$ cat config.mk
export PLATFORM = asap7
export DESIGN_NAME = cmd_dispatch_arbiter
export DESIGN_NICKNAME = d
export VERILOG_FILES = /design/src/rtl/gfx_cmd_pkg.sv /design/src/rtl/cmd_opcode_lut.sv /design/src/rtl/cmd_dispatch_arbiter.sv
export SDC_FILE = /design/constraint.sdc
export NUM_CORES = 1
export LEC_CHECK = 0
export BUFFER_PORTS_ARGS = -buffer_cell BUFx2_ASAP7_75t_R
export CAP_MARGIN = 25
export CORE_UTILIZATION = 55
export CORNER = BC
export CTS_BUF_LIST = BUFx2_ASAP7_75t_R BUFx4_ASAP7_75t_R BUFx8_ASAP7_75t_R
export DETAILED_ROUTE_END_ITERATION = 7
export PLACE_DENSITY = 0.94
export SLEW_MARGIN = 20
export SYNTH_ARGS = -nofsm -noshare
export SYNTH_HDL_FRONTEND = slang
export SYNTH_SLANG_ARGS = --single-unit
$ cat constraint.sdc
# times in ps, capacitances in fF
create_clock -name clk -period 290 [get_ports clk]
set_input_delay 0 -clock clk [delete_from_list [all_inputs] [get_ports clk]]
set_output_delay 0 -clock clk [all_outputs]
set_load 1 [all_outputs]
$ cat src/rtl/gfx_cmd_pkg.sv
// Shared definitions for the graphics command dispatcher.
// Holds the opcode map, payload lengths, engine routing and FSM encoding.
package gfx_cmd_pkg;

  localparam int ENG_IDX_W = 2;
  localparam int LEN_W     = 4;

  localparam logic [7:0] OP_FILL_RECT = 8'h01;
  localparam logic [7:0] OP_LINE      = 8'h02;
  localparam logic [7:0] OP_BLIT      = 8'h03;
  localparam logic [7:0] OP_CLEAR     = 8'h04;

  localparam logic [LEN_W-1:0] LEN_FILL_RECT = 4'd11;
  localparam logic [LEN_W-1:0] LEN_LINE      = 4'd10;
  localparam logic [LEN_W-1:0] LEN_BLIT      = 4'd12;
  localparam logic [LEN_W-1:0] LEN_CLEAR     = 4'd3;

  localparam logic [ENG_IDX_W-1:0] ENG_FILL_RECT = 2'd0;
  localparam logic [ENG_IDX_W-1:0] ENG_LINE      = 2'd1;
  localparam logic [ENG_IDX_W-1:0] ENG_BLIT      = 2'd2;
  localparam logic [ENG_IDX_W-1:0] ENG_CLEAR     = 2'd3;

  typedef enum logic [1:0] {
    ST_IDLE      = 2'd0,
    ST_BUSY      = 2'd1,
    ST_WAIT_DONE = 2'd2
  } state_e;

endpackage

$ cat src/rtl/cmd_opcode_lut.sv
// Combinational opcode decoder: opcode -> valid flag, engine index, payload length.
// Opcodes routed to an engine that is not instantiated are reported invalid.
module cmd_opcode_lut
  import gfx_cmd_pkg::*;
#(
  parameter int NUM_ENG = 4
) (
  input  logic [7:0]           i_opcode,
  output logic                 o_valid,
  output logic [ENG_IDX_W-1:0] o_eng_idx,
  output logic [LEN_W-1:0]     o_len
);

  logic w_known;

  // opcode table lookup
  always_comb begin
    w_known   = 1'b0;
    o_eng_idx = '0;
    o_len     = '0;
    case (i_opcode)
      OP_FILL_RECT: begin w_known = 1'b1; o_eng_idx = ENG_FILL_RECT; o_len = LEN_FILL_RECT; end
      OP_LINE:      begin w_known = 1'b1; o_eng_idx = ENG_LINE;      o_len = LEN_LINE;      end
      OP_BLIT:      begin w_known = 1'b1; o_eng_idx = ENG_BLIT;      o_len = LEN_BLIT;      end
      OP_CLEAR:     begin w_known = 1'b1; o_eng_idx = ENG_CLEAR;     o_len = LEN_CLEAR;     end
      default:      begin w_known = 1'b0; o_eng_idx = '0;            o_len = '0;            end
    endcase
  end

  assign o_valid = w_known && (int'(o_eng_idx) < NUM_ENG);

endmodule

$ cat src/rtl/cmd_dispatch_arbiter.sv
// Routes opcode-prefixed commands from one byte FIFO to NUM_ENG decode engines,
// holding a one-hot grant from opcode until the selected engine reports done.
module cmd_dispatch_arbiter
  import gfx_cmd_pkg::*;
#(
  parameter int NUM_ENG = 4,
  parameter int CNT_W   = 16
) (
  input  logic               clk,
  input  logic               rst_,
  input  logic               cmd_fifo_rts,
  input  logic [7:0]         cmd_fifo_data,
  output logic               cmd_fifo_rtr,
  output logic [NUM_ENG-1:0] eng_rts,
  output logic [7:0]         eng_data,
  input  logic [NUM_ENG-1:0] eng_rtr,
  output logic [NUM_ENG-1:0] eng_grant,
  input  logic [NUM_ENG-1:0] eng_done,
  output logic               busy,
  output logic               err_opcode,
  output logic [CNT_W-1:0]   cmd_count
);

  state_e                r_state;
  state_e                w_next_state;
  logic [ENG_IDX_W-1:0]  r_sel;
  logic [LEN_W-1:0]      r_len;
  logic [LEN_W-1:0]      r_cnt;
  logic                  r_pend_done;
  logic                  r_err_opcode;
  logic [CNT_W-1:0]      r_cmd_count;

  logic                  w_lut_valid;
  logic [ENG_IDX_W-1:0]  w_lut_eng;
  logic [LEN_W-1:0]      w_lut_len;
  logic [NUM_ENG-1:0]    w_sel_oh;
  logic                  w_sel_rtr;
  logic                  w_sel_done;
  logic                  w_xfc;
  logic                  w_last_byte;

  cmd_opcode_lut #(.NUM_ENG(NUM_ENG)) u_lut (
    .i_opcode  (cmd_fifo_data),
    .o_valid   (w_lut_valid),
    .o_eng_idx (w_lut_eng),
    .o_len     (w_lut_len)
  );

  // one-hot form of the selected engine index
  always_comb begin
    w_sel_oh = '0;
    for (int i = 0; i < NUM_ENG; i++) begin
      w_sel_oh[i] = (int'(r_sel) == i);
    end
  end

  assign w_sel_rtr   = |(eng_rtr & w_sel_oh);
  assign w_sel_done  = |(eng_done & w_sel_oh);
  assign w_last_byte = (r_cnt == (r_len - 4'd1));
  // transfer decoded from state directly so it does not loop through cmd_fifo_rtr
  assign w_xfc       = cmd_fifo_rts &
                       ((r_state == ST_IDLE) || ((r_state == ST_BUSY) && w_sel_rtr));
  assign eng_data    = cmd_fifo_data;
  assign err_opcode  = r_err_opcode;
  assign cmd_count   = r_cmd_count;

  // next-state and per-state handshake outputs
  always_comb begin
    w_next_state = r_state;
    cmd_fifo_rtr = 1'b0;
    eng_rts      = '0;
    eng_grant    = '0;
    busy         = 1'b0;
    case (r_state)
      ST_IDLE: begin
        cmd_fifo_rtr = 1'b1;
        if (w_xfc && w_lut_valid) begin
          w_next_state = ST_BUSY;
        end else begin
          w_next_state = ST_IDLE;
        end
      end
      ST_BUSY: begin
        cmd_fifo_rtr = w_sel_rtr;
        eng_rts      = w_sel_oh & {NUM_ENG{cmd_fifo_rts}};
        eng_grant    = w_sel_oh;
        busy         = 1'b1;
        if (w_xfc && w_last_byte) begin
          w_next_state = ST_WAIT_DONE;
        end else begin
          w_next_state = ST_BUSY;
        end
      end
      ST_WAIT_DONE: begin
        eng_grant = w_sel_oh;
        busy      = 1'b1;
        if (w_sel_done || r_pend_done) begin
          w_next_state = ST_IDLE;
        end else begin
          w_next_state = ST_WAIT_DONE;
        end
      end
      default: begin
        w_next_state = ST_IDLE;
      end
    endcase
  end

  // state, command context, sticky error and completion counter
  always_ff @(posedge clk) begin
    if (!rst_) begin
      r_state      <= ST_IDLE;
      r_sel        <= '0;
      r_len        <= '0;
      r_cnt        <= '0;
      r_pend_done  <= 1'b0;
      r_err_opcode <= 1'b0;
      r_cmd_count  <= '0;
    end else begin
      r_state <= w_next_state;
      case (r_state)
        ST_IDLE: begin
          if (w_xfc && w_lut_valid) begin
            r_sel       <= w_lut_eng;
            r_len       <= w_lut_len;
            r_cnt       <= '0;
            r_pend_done <= 1'b0;
          end else if (w_xfc) begin
            r_err_opcode <= 1'b1;
          end
        end
        ST_BUSY: begin
          if (w_xfc) begin
            r_cnt <= r_cnt + 4'd1;
          end
          // an early done is remembered so the command still completes
          if (w_sel_done) begin
            r_pend_done <= 1'b1;
          end
        end
        ST_WAIT_DONE: begin
          if (w_sel_done || r_pend_done) begin
            r_cmd_count <= r_cmd_count + CNT_W'(1);
            r_pend_done <= 1'b0;
          end
        end
        default: begin
          r_pend_done <= 1'b0;
        end
      endcase
    end
  end

endmodule
==> results of run 1 <==
routing by layer:
layer  share of wire, %  routed length, um
M2                   35                170
M3                   49                242
M4                   11                 54
M5                  4.7                 23
M6                    0                  0
M7                    0                  0
power breakdown:
group / switching (mW) / total, mW / internal, mW
registers: 0.000755 / 0.156 / 0.156
logic: 0.0149 / 0.0306 / 0.0157
clock network: 0.0539 / 0.0794 / 0.0255
critical path, cell delays in order, from the launching register on:
cell	delay (ps)
DFFHQNx1	60
INVx2	22
AO21x1	16
AOI211x1	53
OR4x1	44
XNOR2x2	24
AND2x2	14
logic make-up after synthesis:
logic type | after synthesis | synth area share (%)
XOR/XNOR | 14 | 8.33
buffers and inverters | 53 | 11.7
AND/OR/NAND/NOR | 97 | 32.7
AO/OA/AOI/OAI | 39 | 15.8
flip-flops | 30 | 31.4
final timing paths:
check | to | slack, ps | cells past startpoint
hold / removal | cmd_count[3] | 2 | 2
setup / recovery | cmd_count[2] | 48 | 6
hold reg to reg | err_opcode | 48 | 2
setup reg to reg | cmd_count[2] | 48 | 6
area by class of cell:
type / count / area (um2) / share of cell area (%)
timing repair buffer: 57 / 4.17 / 13.0
clock buffer: 5 / 0.365 / 1.14
clock inverter: 2 / 0.117 / 0.364
tap: 52 / 1.52 / 4.73
inverter: 29 / 1.33 / 4.14
multi-input combinational: 150 / 15.8 / 49.3
sequential: 30 / 8.75 / 27.3
timing repair:
action                                  4_1_cts  5_1_grt
endpoints found under the setup margin        0        0
endpoints found under the hold margin         2        0
hold buffers                                  3        0
resized for setup                             0        0
stage by stage:
stage	hold slack, ps	util, %	area, um2
after floorplan	9.41	-	27.8
after global placement	23.3	63.2	31.4
after detailed placement	23.3	63.2	31.4
after CTS	2.48	64.6	32.1
after global routing	2.09	64.6	32.1
final	2.24	64.6	32.1
cells in the final DEF, fill, tap and decap left out, types with 3 or more instances in the layout:
cell type and n:
AND2x2 17, AND3x1 15, AND4x1 8, AO21x1 6, BUFx2 61, DFFHQNx1 30
INVx1 27, INVx2 3, NAND2x1 13, NOR2x1 8, NOR3x1 3, OA211x2 9
OA21x2 13, OAI21x1 5, OR2x2 5, OR3x1 15, OR4x1 7, OR5x1 3
XNOR2x1 5, XNOR2x2 8
registers in the layout, summed over array words and instances (netlist names):
name / cells
r_cnt: 4
err_opcode: 1
r_pend_done: 1
r_len: 4
r_sel: 2
cmd_count: 16
r_state: 2
==> flow_summary.json, run 1 <==
{
  "ys_ff_latch": 30,
  "worstHoldPathType": "input pin to flip-flop",
  "synth_commonest_cells": "DFFHQNx1, INVx1, BUFx2, AND2x2",
  "grt.overflow.total": 0,
  "start_kind": "flip-flop",
  "grt_use_m2_pct": 14.6,
  "syn_nets": 252,
  "stdcell_count": 325,
  "clock_latency_ps": 37,
  "tightestPinTransition_ps": 111,
  "drv_cap": 0,
  "drt_wl_total_um": 491,
  "setup.worst_path.start": "r_sel[1]",
  "p_leak_nw": 21.0,
  "grt_pass1_vias": 2050,
  "clkSinkCount": 30,
  "peakVddDrop_mv": 1.98,
  "ant_nets": 0,
  "drt-initial-drc-count": 72,
  "pre_cts_slack_ps": 46.6,
  "cts_inserted_buffers": 5,
  "finalHoldViolations": 0,
  "vias": 2035,
  "gr-usage-all-layers_pct": 7.70,
  "ys.flop_type": "DFFHQNx1",
  "min_period_ps": 242,
  "die_width_um": 9.11,
  "dpl.cell_count": 315,
  "ios": 54,
  "rr_startpoint": "r_sel[1]",
  "endpoint_kind": "flip-flop",
  "fmax_mhz": 4130,
  "worst-path-max-fanout": 14,
  "dr.pass1.iters": 4,
  "yosysWarnings": 1,
  "skew_ps": 3.04,
  "final_nets": 292,
  "synth_top_area_share_pct": 31.4,
  "antenna_cells": 0,
  "drive_gt1_share_pct": 45.4,
  "n_fill_cell": 278,
  "pwr_density_cell_nw_per_um2": 8310,
  "setup_viol": 0,
  "clk_path_buf_depth": 2,
  "area_growth_pct": 15.2,
  "fp.dieH_um": 9.11,
  "grt.busiest_layer": "M3",
  "rsz0062_at_grt": "false",
  "dpl.hpwl_um": 384,
  "seq_area_frac_synth_pct": 31.4,
  "relSlewSlack_pct": 65.3,
  "grt_first_pass_wirelength_um": 816,
  "globalplace.congestion": 0.528,
  "design_power_total_mw": 0.266,
  "grt_max_degree": 32,
  "avgViaCountPerCell": 6.26,
  "async_flop_share_pct": 0,
  "arrival_ps": 272,
  "required_ps": 320,
  "synth_top_cells_by_area": "DFFHQNx1, AND2x2, BUFx2",
  "finalSetupTns_ps": 0,
  "cts_setup_buffers": 0,
  "report.final.slew_viol_count": 0,
  "core_um2": 49.7,
  "min_from": "rst_",
  "syn_area_um2": 27.8,
  "routedWlPerCell_um": 1.51,
  "drc": 0,
  "grt_use_m3_pct": 16.0,
  "start_util_pct": 56.0,
  "synth_area_per_cell_um2": 0.119,
  "period_share_pct": 83.5,
  "num_rows": 26,
  "fin_ws_ps": 47.9,
  "yosysMostFrequentCell": "DFFHQNx1",
  "status": "complete, no violations",
  "synth_area_leader_cell": "DFFHQNx1",
  "synth_cell_types": 32,
  "h-tree-depth": 2,
  "synthCells": 233,
  "root_buffer": "BUFx2",
  "clk_pin_slew_ps": 22,
  "grt.m4_usage_pct": 4.47,
  "crit_type": "flip-flop to flip-flop",
  "cts_tree": "built",
  "port_buffers": 53,
  "dieArea_um2": 83.0
}
(Power assumes the default switching activity.)
==> run 2: changes to the inputs <==
--- a/config.mk
+++ b/config.mk
@@ -7,11 +7,11 @@
 export LEC_CHECK = 0
 export BUFFER_PORTS_ARGS = -buffer_cell BUFx2_ASAP7_75t_R
 export CAP_MARGIN = 25
-export CORE_UTILIZATION = 55
+export CORE_UTILIZATION = 50
 export CORNER = BC
 export CTS_BUF_LIST = BUFx2_ASAP7_75t_R BUFx4_ASAP7_75t_R BUFx8_ASAP7_75t_R
 export DETAILED_ROUTE_END_ITERATION = 7
-export PLACE_DENSITY = 0.94
+export PLACE_DENSITY = 0.9
 export SLEW_MARGIN = 20
 export SYNTH_ARGS = -nofsm -noshare
 export SYNTH_HDL_FRONTEND = slang
==> constraint.sdc (replaced) <==
# times in ps, capacitances in fF
create_clock -name clk -period 195 [get_ports clk]
set_input_delay 0 -clock clk [delete_from_list [all_inputs] [get_ports clk]]
set_output_delay 0 -clock clk [all_outputs]
set_load 1 [all_outputs]
==> run 2 against run 1 <==
  * The run now ends with setup timing unresolved
  * Utilization increased by 2.3 points
  * Setup slack worse by 53 ps
  * Clock-buffer cell count did not move
  * Global-route usage is 0.15 points lower
  * Wire length increased by 12%
  * Sequential power up 49%
  * Critical path depth increased by 2
  * Total power rose by 55%
  * Fmax is 21% higher
  * Via count rose by 9.9%
  * Largest power group unchanged
==> flow_summary.json, run 2 (synthesis gave the netlist of run 1 again) <==
{
  "status": "complete, but fails checks",
  "violations": "setup timing",
  "n_fill_cell": 277,
  "ios": 54,
  "dieArea_um2": 89.5,
  "rsz0062_at_grt": "true",
  "min_period_ps": 200,
  "period_share_pct": 103,
  "peakVddDrop_mv": 3.26,
  "worstHoldPathType": "input pin to flip-flop",
  "p_int_mw": 0.301,
  "port_buffers": 53,
  "final_nets": 329,
  "fin_ws_ps": -4.88,
  "r2r_setup_slack_ps": -5,
  "endpoint_kind": "flip-flop",
  "fmax_mhz": 5000,
  "min_from": "rst_",
  "clk_pin_slew_ps": 24,
  "fp.dieH_um": 9.46,
  "worst-path-max-fanout": 12,
  "antenna_cells": 0,
  "dr.pass1.iters": 4,
  "start_kind": "flip-flop",
  "vias": 2237,
  "avgViaCountPerCell": 6.13,
  "switching_share_pct": 27.1,
  "grt_first_pass_wirelength_um": 897,
  "pwr_density_cell_nw_per_um2": 11500,
  "tightestPinTransition_ps": 49.2,
  "required_ps": 225,
  "relSlewSlack_pct": 84.6,
  "ant_nets": 0,
  "pre_cts_slack_ps": -10.2,
  "h-tree-depth": 2,
  "globalplace.congestion": 0.549,
  "largest_register_ffs": 16,
  "cts_tree": "built",
  "report.final.slew_viol_count": 0,
  "clock_latency_ps": 37,
  "finalSetupTns_ps": -16.7,
  "drt_wl_total_um": 548,
  "power.share.sequential_pct": 56.2,
  "grt_pass1_vias": 2210,
  "min_to": "cmd_count[14]",
  "holdPathStages": 3,
  "rr_worst_depth": 8,
  "clk_path_buf_depth": 2,
  "rr_startpoint": "r_sel[1]",
  "skew_ps": 2.90,
  "dpl.hpwl_um": 426,
  "crit_type": "flip-flop to flip-flop",
  "drive_gt1_share_pct": 52.1,
  "finalHoldViolations": 0,
  "num_rows": 27,
  "start_util_pct": 51.6,
  "clkSinkCount": 30,
  "cts_inserted_buffers": 5,
  "drv_cap": 0,
  "root_buffer": "BUFx2",
  "drc": 0,
  "power.switching_mw": 0.112,
  "power_frac_clock_pct": 30.9,
  "core_um2": 53.9,
  "grt_max_degree": 18,
  "mostFrequentLayoutCells": "BUFx2, BUFx3, DFFHQNx1, INVx1",
  "routedWlPerCell_um": 1.50,
  "die_width_um": 9.46,
  "pwr-share-comb_pct": 12.9,
  "area_growth_pct": 29.5,
  "arrival_ps": 230,
  "setup_viol": 5,
  "r2r_end": "cmd_count[2]",
  "gr-usage-all-layers_pct": 7.55,
  "p_leak_nw": 26.9,
  "grt.overflow.total": 0,
  "drt-initial-drc-count": 64,
  "final_common_cell": "BUFx2"
}
[run 2: cell count changes in the layout (fill, tap and decap cells not counted)]
cell    previous run  this run
INVx3              0         2
AND2x4             1         4
AND2x2            17        14
BUFx6f             0         6
OR2x2              5         4
OR2x6              0         1
INVx2              3         2
BUFx2             61        62
BUFx3              1        31
[run 2: final cells by class]
class	instances	area [um2]	share of cell area [%]
clock buffers	5	0.365	1.01
multi-input cells	150	16.1	44.6
well taps	54	1.57	4.37
repair buffers	94	7.74	21.5
clock inverters	3	0.190	0.526
flip-flops and latches	30	8.75	24.3
inverters	29	1.34	3.72
[run 2: timing repair]
| item | 4_1_cts | 5_1_grt |
|---|---|---|
| hold buffers | 4 | 0 |
| setup buffers | 6 | 5 |
| endpoints found under the hold margin | 13 | 0 |
| setup endpoints to repair | 12 | 17 |
| pin swaps | 4 | 5 |
| gates resized for setup | 1 | 2 |
[run 2: power by group through the flow]
stage / registers, mW / logic (mW) / clock network (mW)
2_1_floorplan: 0.242 / 0.0366 / 0
3_3_place_gp: 0.242 / 0.0492 / 0
3_5_place_dp: 0.242 / 0.0497 / 0
4_1_cts: 0.232 / 0.0519 / 0.127
5_1_grt: 0.232 / 0.0553 / 0.134
6_report: 0.232 / 0.0534 / 0.128
[run 2: layer usage]
layer,up-vias,global-route usage (%),wire length (um)
M3,118,16.5,279
M1,921,-,-
M5,0,1.40,14
M2,1174,14.5,195
M4,24,4.07,58
M6,0,0,0
M7,-,0,0
[run 2: per-stage QoR]
stage	hold WS, ps	power [mW]	util (%)	cells	area, um2
6_report	1.20	0.413	66.8	365	36.0
5_1_grt	1.63	0.421	66.8	365	36.0
4_1_cts	1.45	0.411	65.6	360	35.4
3_5_place_dp	23.5	0.292	63.0	342	34.0
3_3_place_gp	23.3	0.291	63.0	342	34.0
2_1_floorplan	9.41	0.278	-	233	27.9
[run 2: worst max path at each step]
stage	endpoint	from	slack, ps	depth (start not counted)
detailed placement	cmd_count[2]	r_sel[1]	-10	8
global route	cmd_count[2]	r_sel[1]	-10	8
finish	cmd_count[2]	r_sel[1]	-5	8
floorplan	cmd_count[8]	r_sel[1]	-10	8
global placement	cmd_count[2]	r_sel[1]	-8	8
CTS	cmd_count[2]	r_sel[1]	-6	8
[run 2: worst max-delay path, stage by stage (launching register included)]
cell,delay [ps]
DFFHQNx1,44
BUFx6f,18
AND2x4,13
AO21x1,11
AOI211x1,16
BUFx6f,20
OR4x1,31
XNOR2x2,23
AND2x2,14
==> run 3: changes to the inputs <==
--- a/config.mk
+++ b/config.mk
@@ -7,12 +7,14 @@
 export LEC_CHECK = 0
 export BUFFER_PORTS_ARGS = -buffer_cell BUFx2_ASAP7_75t_R
 export CAP_MARGIN = 25
-export CORE_UTILIZATION = 50
+export CORE_UTILIZATION = 55
 export CORNER = BC
 export CTS_BUF_LIST = BUFx2_ASAP7_75t_R BUFx4_ASAP7_75t_R BUFx8_ASAP7_75t_R
 export DETAILED_ROUTE_END_ITERATION = 7
-export PLACE_DENSITY = 0.9
+export PLACE_DENSITY = 0.93
 export SLEW_MARGIN = 20
 export SYNTH_ARGS = -nofsm -noshare
 export SYNTH_HDL_FRONTEND = slang
+export SYNTH_HIERARCHICAL = 1
+export SYNTH_MINIMUM_KEEP_SIZE = 0
 export SYNTH_SLANG_ARGS = --single-unit
==> constraint.sdc (replaced) <==
# times in ps, capacitances in fF
create_clock -name clk -period 230 [get_ports clk]
set_input_delay 0 -clock clk [delete_from_list [all_inputs] [get_ports clk]]
set_output_delay 0 -clock clk [all_outputs]
set_load 0.5 [all_outputs]
==> run 3 against run 2 <==
  * The flow now finishes without violations
  * Clock skew grew 0.94 ps
  * Synthesized area grew 1.6%
  * Setup slack gained 25 ps
  * Flip-flop and latch count is the same
  * Cell count shrank 6.6%
  * Largest power group unchanged
==> flow_summary.json, run 3 <==
{
  "clkSinkCount": 30,
  "grt.m4_usage_pct": 3.69,
  "ys.flop_type": "DFFHQNx1",
  "synthAdderAreaFrac_pct": 0,
  "synth_area_per_cell_um2": 0.115,
  "peakVddDrop_mv": 2.13,
  "dieArea_um2": 84.1,
  "grt_pass1_vias": 2047,
  "cts_setup_buffers": 0,
  "grt_use_m2_pct": 14.4,
  "status": "complete, no violations",
  "synth_top_cells_by_area": "DFFHQNx1, OA211x2, INVx1",
  "globalplace.congestion": 0.531,
  "relSlewSlack_pct": 71.2,
  "max_stage_delay_ps": 56,
  "slowest_stage": "DFFHQNx1",
  "worst-path-max-fanout": 8,
  "avgViaCountPerCell": 6.50,
  "cts.repair.resized": 0,
  "synth_top_area_share_pct": 30.9,
  "port_buffers": 53,
  "cts_inserted_buffers": 5,
  "arrival_ps": 210,
  "final_nets": 307,
  "area_growth_pct": 16.2,
  "h-tree-depth": 2,
  "finalHoldViolations": 0,
  "period_share_pct": 91.3,
  "drt_wl_total_um": 521,
  "synth_simple_gate_area_share_pct": 30.1,
  "synth-xor-area-share_pct": 2.84,
  "finish.instance_area_um2": 32.9,
  "async_flop_share_pct": 0,
  "start_util_pct": 56.5,
  "grt_max_degree": 37,
  "ant_nets": 0,
  "min_from": "rst_",
  "rr_worst_depth": 4,
  "synth_compound_area_share_pct": 24.1,
  "ys_ff_latch": 30,
  "dr.pass1.iters": 3,
  "finalSetupTns_ps": 0,
  "die_width_um": 9.17,
  "grt.overflow.total": 0,
  "synthCells": 246,
  "largest_register_ffs": 16,
  "drive_gt1_share_pct": 43.6,
  "rsz0062_at_grt": "false",
  "yosysWarnings": 33,
  "start_kind": "flip-flop",
  "worstPathCellList": "INVx1 > AND2x2 > OR2x2 > AND3x1 > BUFx2",
  "grt_use_m3_pct": 16.7,
  "skew_ps": 3.85,
  "regArea_um2": 8.75,
  "multi_input_comb_area_um2": 16.1,
  "fp.dieH_um": 9.17,
  "dpl.hpwl_um": 411,
  "p_leak_nw": 21.3,
  "antenna_cells": 0,
  "cts_tree": "built",
  "vias": 2215,
  "setup_viol": 0,
  "min_period_ps": 210,
  "placed_area_um2": 32.3,
  "fmax_mhz": 4760,
  "ios": 54,
  "clock_latency_ps": 39,
  "tightestPinTransition_ps": 92.2,
  "worstHoldPathType": "input pin to flip-flop",
  "core_um2": 50.0,
  "mostFrequentLayoutCells": "BUFx2, INVx1, DFFHQNx1, AND2x2",
  "drc": 0,
  "holdPathStages": 2,
  "min_to": "cmd_count[11]",
  "r2r_setup_slack_ps": 30,
  "drv_cap": 0,
  "synth_commonest_cells": "INVx1, DFFHQNx1, AND2x2, BUFx2",
  "postCtsHoldBufs": 0,
  "crit_type": "flip-flop to output port",
  "required_ps": 230,
  "num_rows": 26,
  "design_power_total_mw": 0.343,
  "routedWlPerCell_um": 1.53,
  "synth_comb_area_leader": "simple AND/OR/NAND/NOR gates",
  "clk_pin_slew_ps": 24,
  "pwr_density_cell_nw_per_um2": 10400,
  "final_common_cell": "BUFx2",
  "endpoint_kind": "output port",
  "clk_path_buf_depth": 2,
  "gr-usage-all-layers_pct": 7.88,
  "n_fill_cell": 257,
  "seq_area_frac_synth_pct": 30.9,
  "synth_cell_types": 31,
  "root_buffer": "BUFx2",
  "rr_startpoint": "r_state[0]",
  "synth_area_leader_cell": "DFFHQNx1",
  "r2r_end": "r_state[0]",
  "syn_area_um2": 28.3,
  "syn_nets": 265,
  "yosysMostFrequentCell": "INVx1",
  "report.final.slew_viol_count": 0,
  "drt-initial-drc-count": 69,
  "grt_first_pass_wirelength_um": 870,
  "grt.busiest_layer": "M3"
}
==> run 3: cell count changes after synthesis, sizes merged, moves of 3 or more <==
cell	previous run	this run
BUF	24	21
AO21	6	14
AO32	0	3
OR4	7	4
INV	29	40
XNOR2	13	2
OA21	13	8
AND5	0	4
OA211	9	16
NAND2	13	16
AND4	8	5
OR3	16	12
==> run 3: layout make-up <==
type,count,area share (%)
well taps,52,4.61
multi-input cells,155,49.1
clock inverters,3,0.577
repair buffers,56,12.6
flip-flops and latches,30,26.6
inverters,40,5.46
clock buffers,5,1.11
==> run 3: cell families after synthesis <==
logic type | count (synthesis)
simple gates | 92
buf+inv | 61
compound gates | 58
flops | 30
xor+xnor | 5
==> run 3: worst max-delay path, delay by kind of cell, from the launching register on <==
kind          cells  cell delay (ps)
simple gates      3               71
buf+inv           2               44
flops             1               56
==> run 3: how the worst max path moves through the flow <==
stage	slack, ps	endpoint	start
after floorplan	34	cmd_count[9]	cmd_count[3]
after global placement	24	r_state[0]	cmd_fifo_data[5]
after detailed placement	22	r_state[0]	cmd_fifo_data[5]
after CTS	21	eng_grant[1]	r_state[0]
after global routing	12	eng_grant[0]	r_state[0]
final	20	eng_grant[2]	r_state[0]
==> run 3: per-layer routing <==
layer	wire, um	share of wire (%)
M6	0	0
M5	26	5.0
M7	0	0
M2	182	35
M4	44	8.4
M3	268	51
==> run 3: per-stage QoR <==
stage | hold slack, ps | utilization [%] | worst slack (ps) | instances
final | 1.65 | 65.7 | 20.0 | 341
after detailed placement | 22.8 | 64.6 | 21.7 | 333
after global routing | 0.799 | 65.7 | 12.4 | 341
after global placement | 22.4 | 64.6 | 24.3 | 333
after floorplan | 8.08 | - | 34.3 | 246
after CTS | 1.39 | 65.7 | 21.0 | 341
==> run 3: power by group <==
group	internal, mW	switching (mW)
Combinational	0.0185	0.0192
Sequential	0.196	0.000724
Clock	0.0344	0.0737
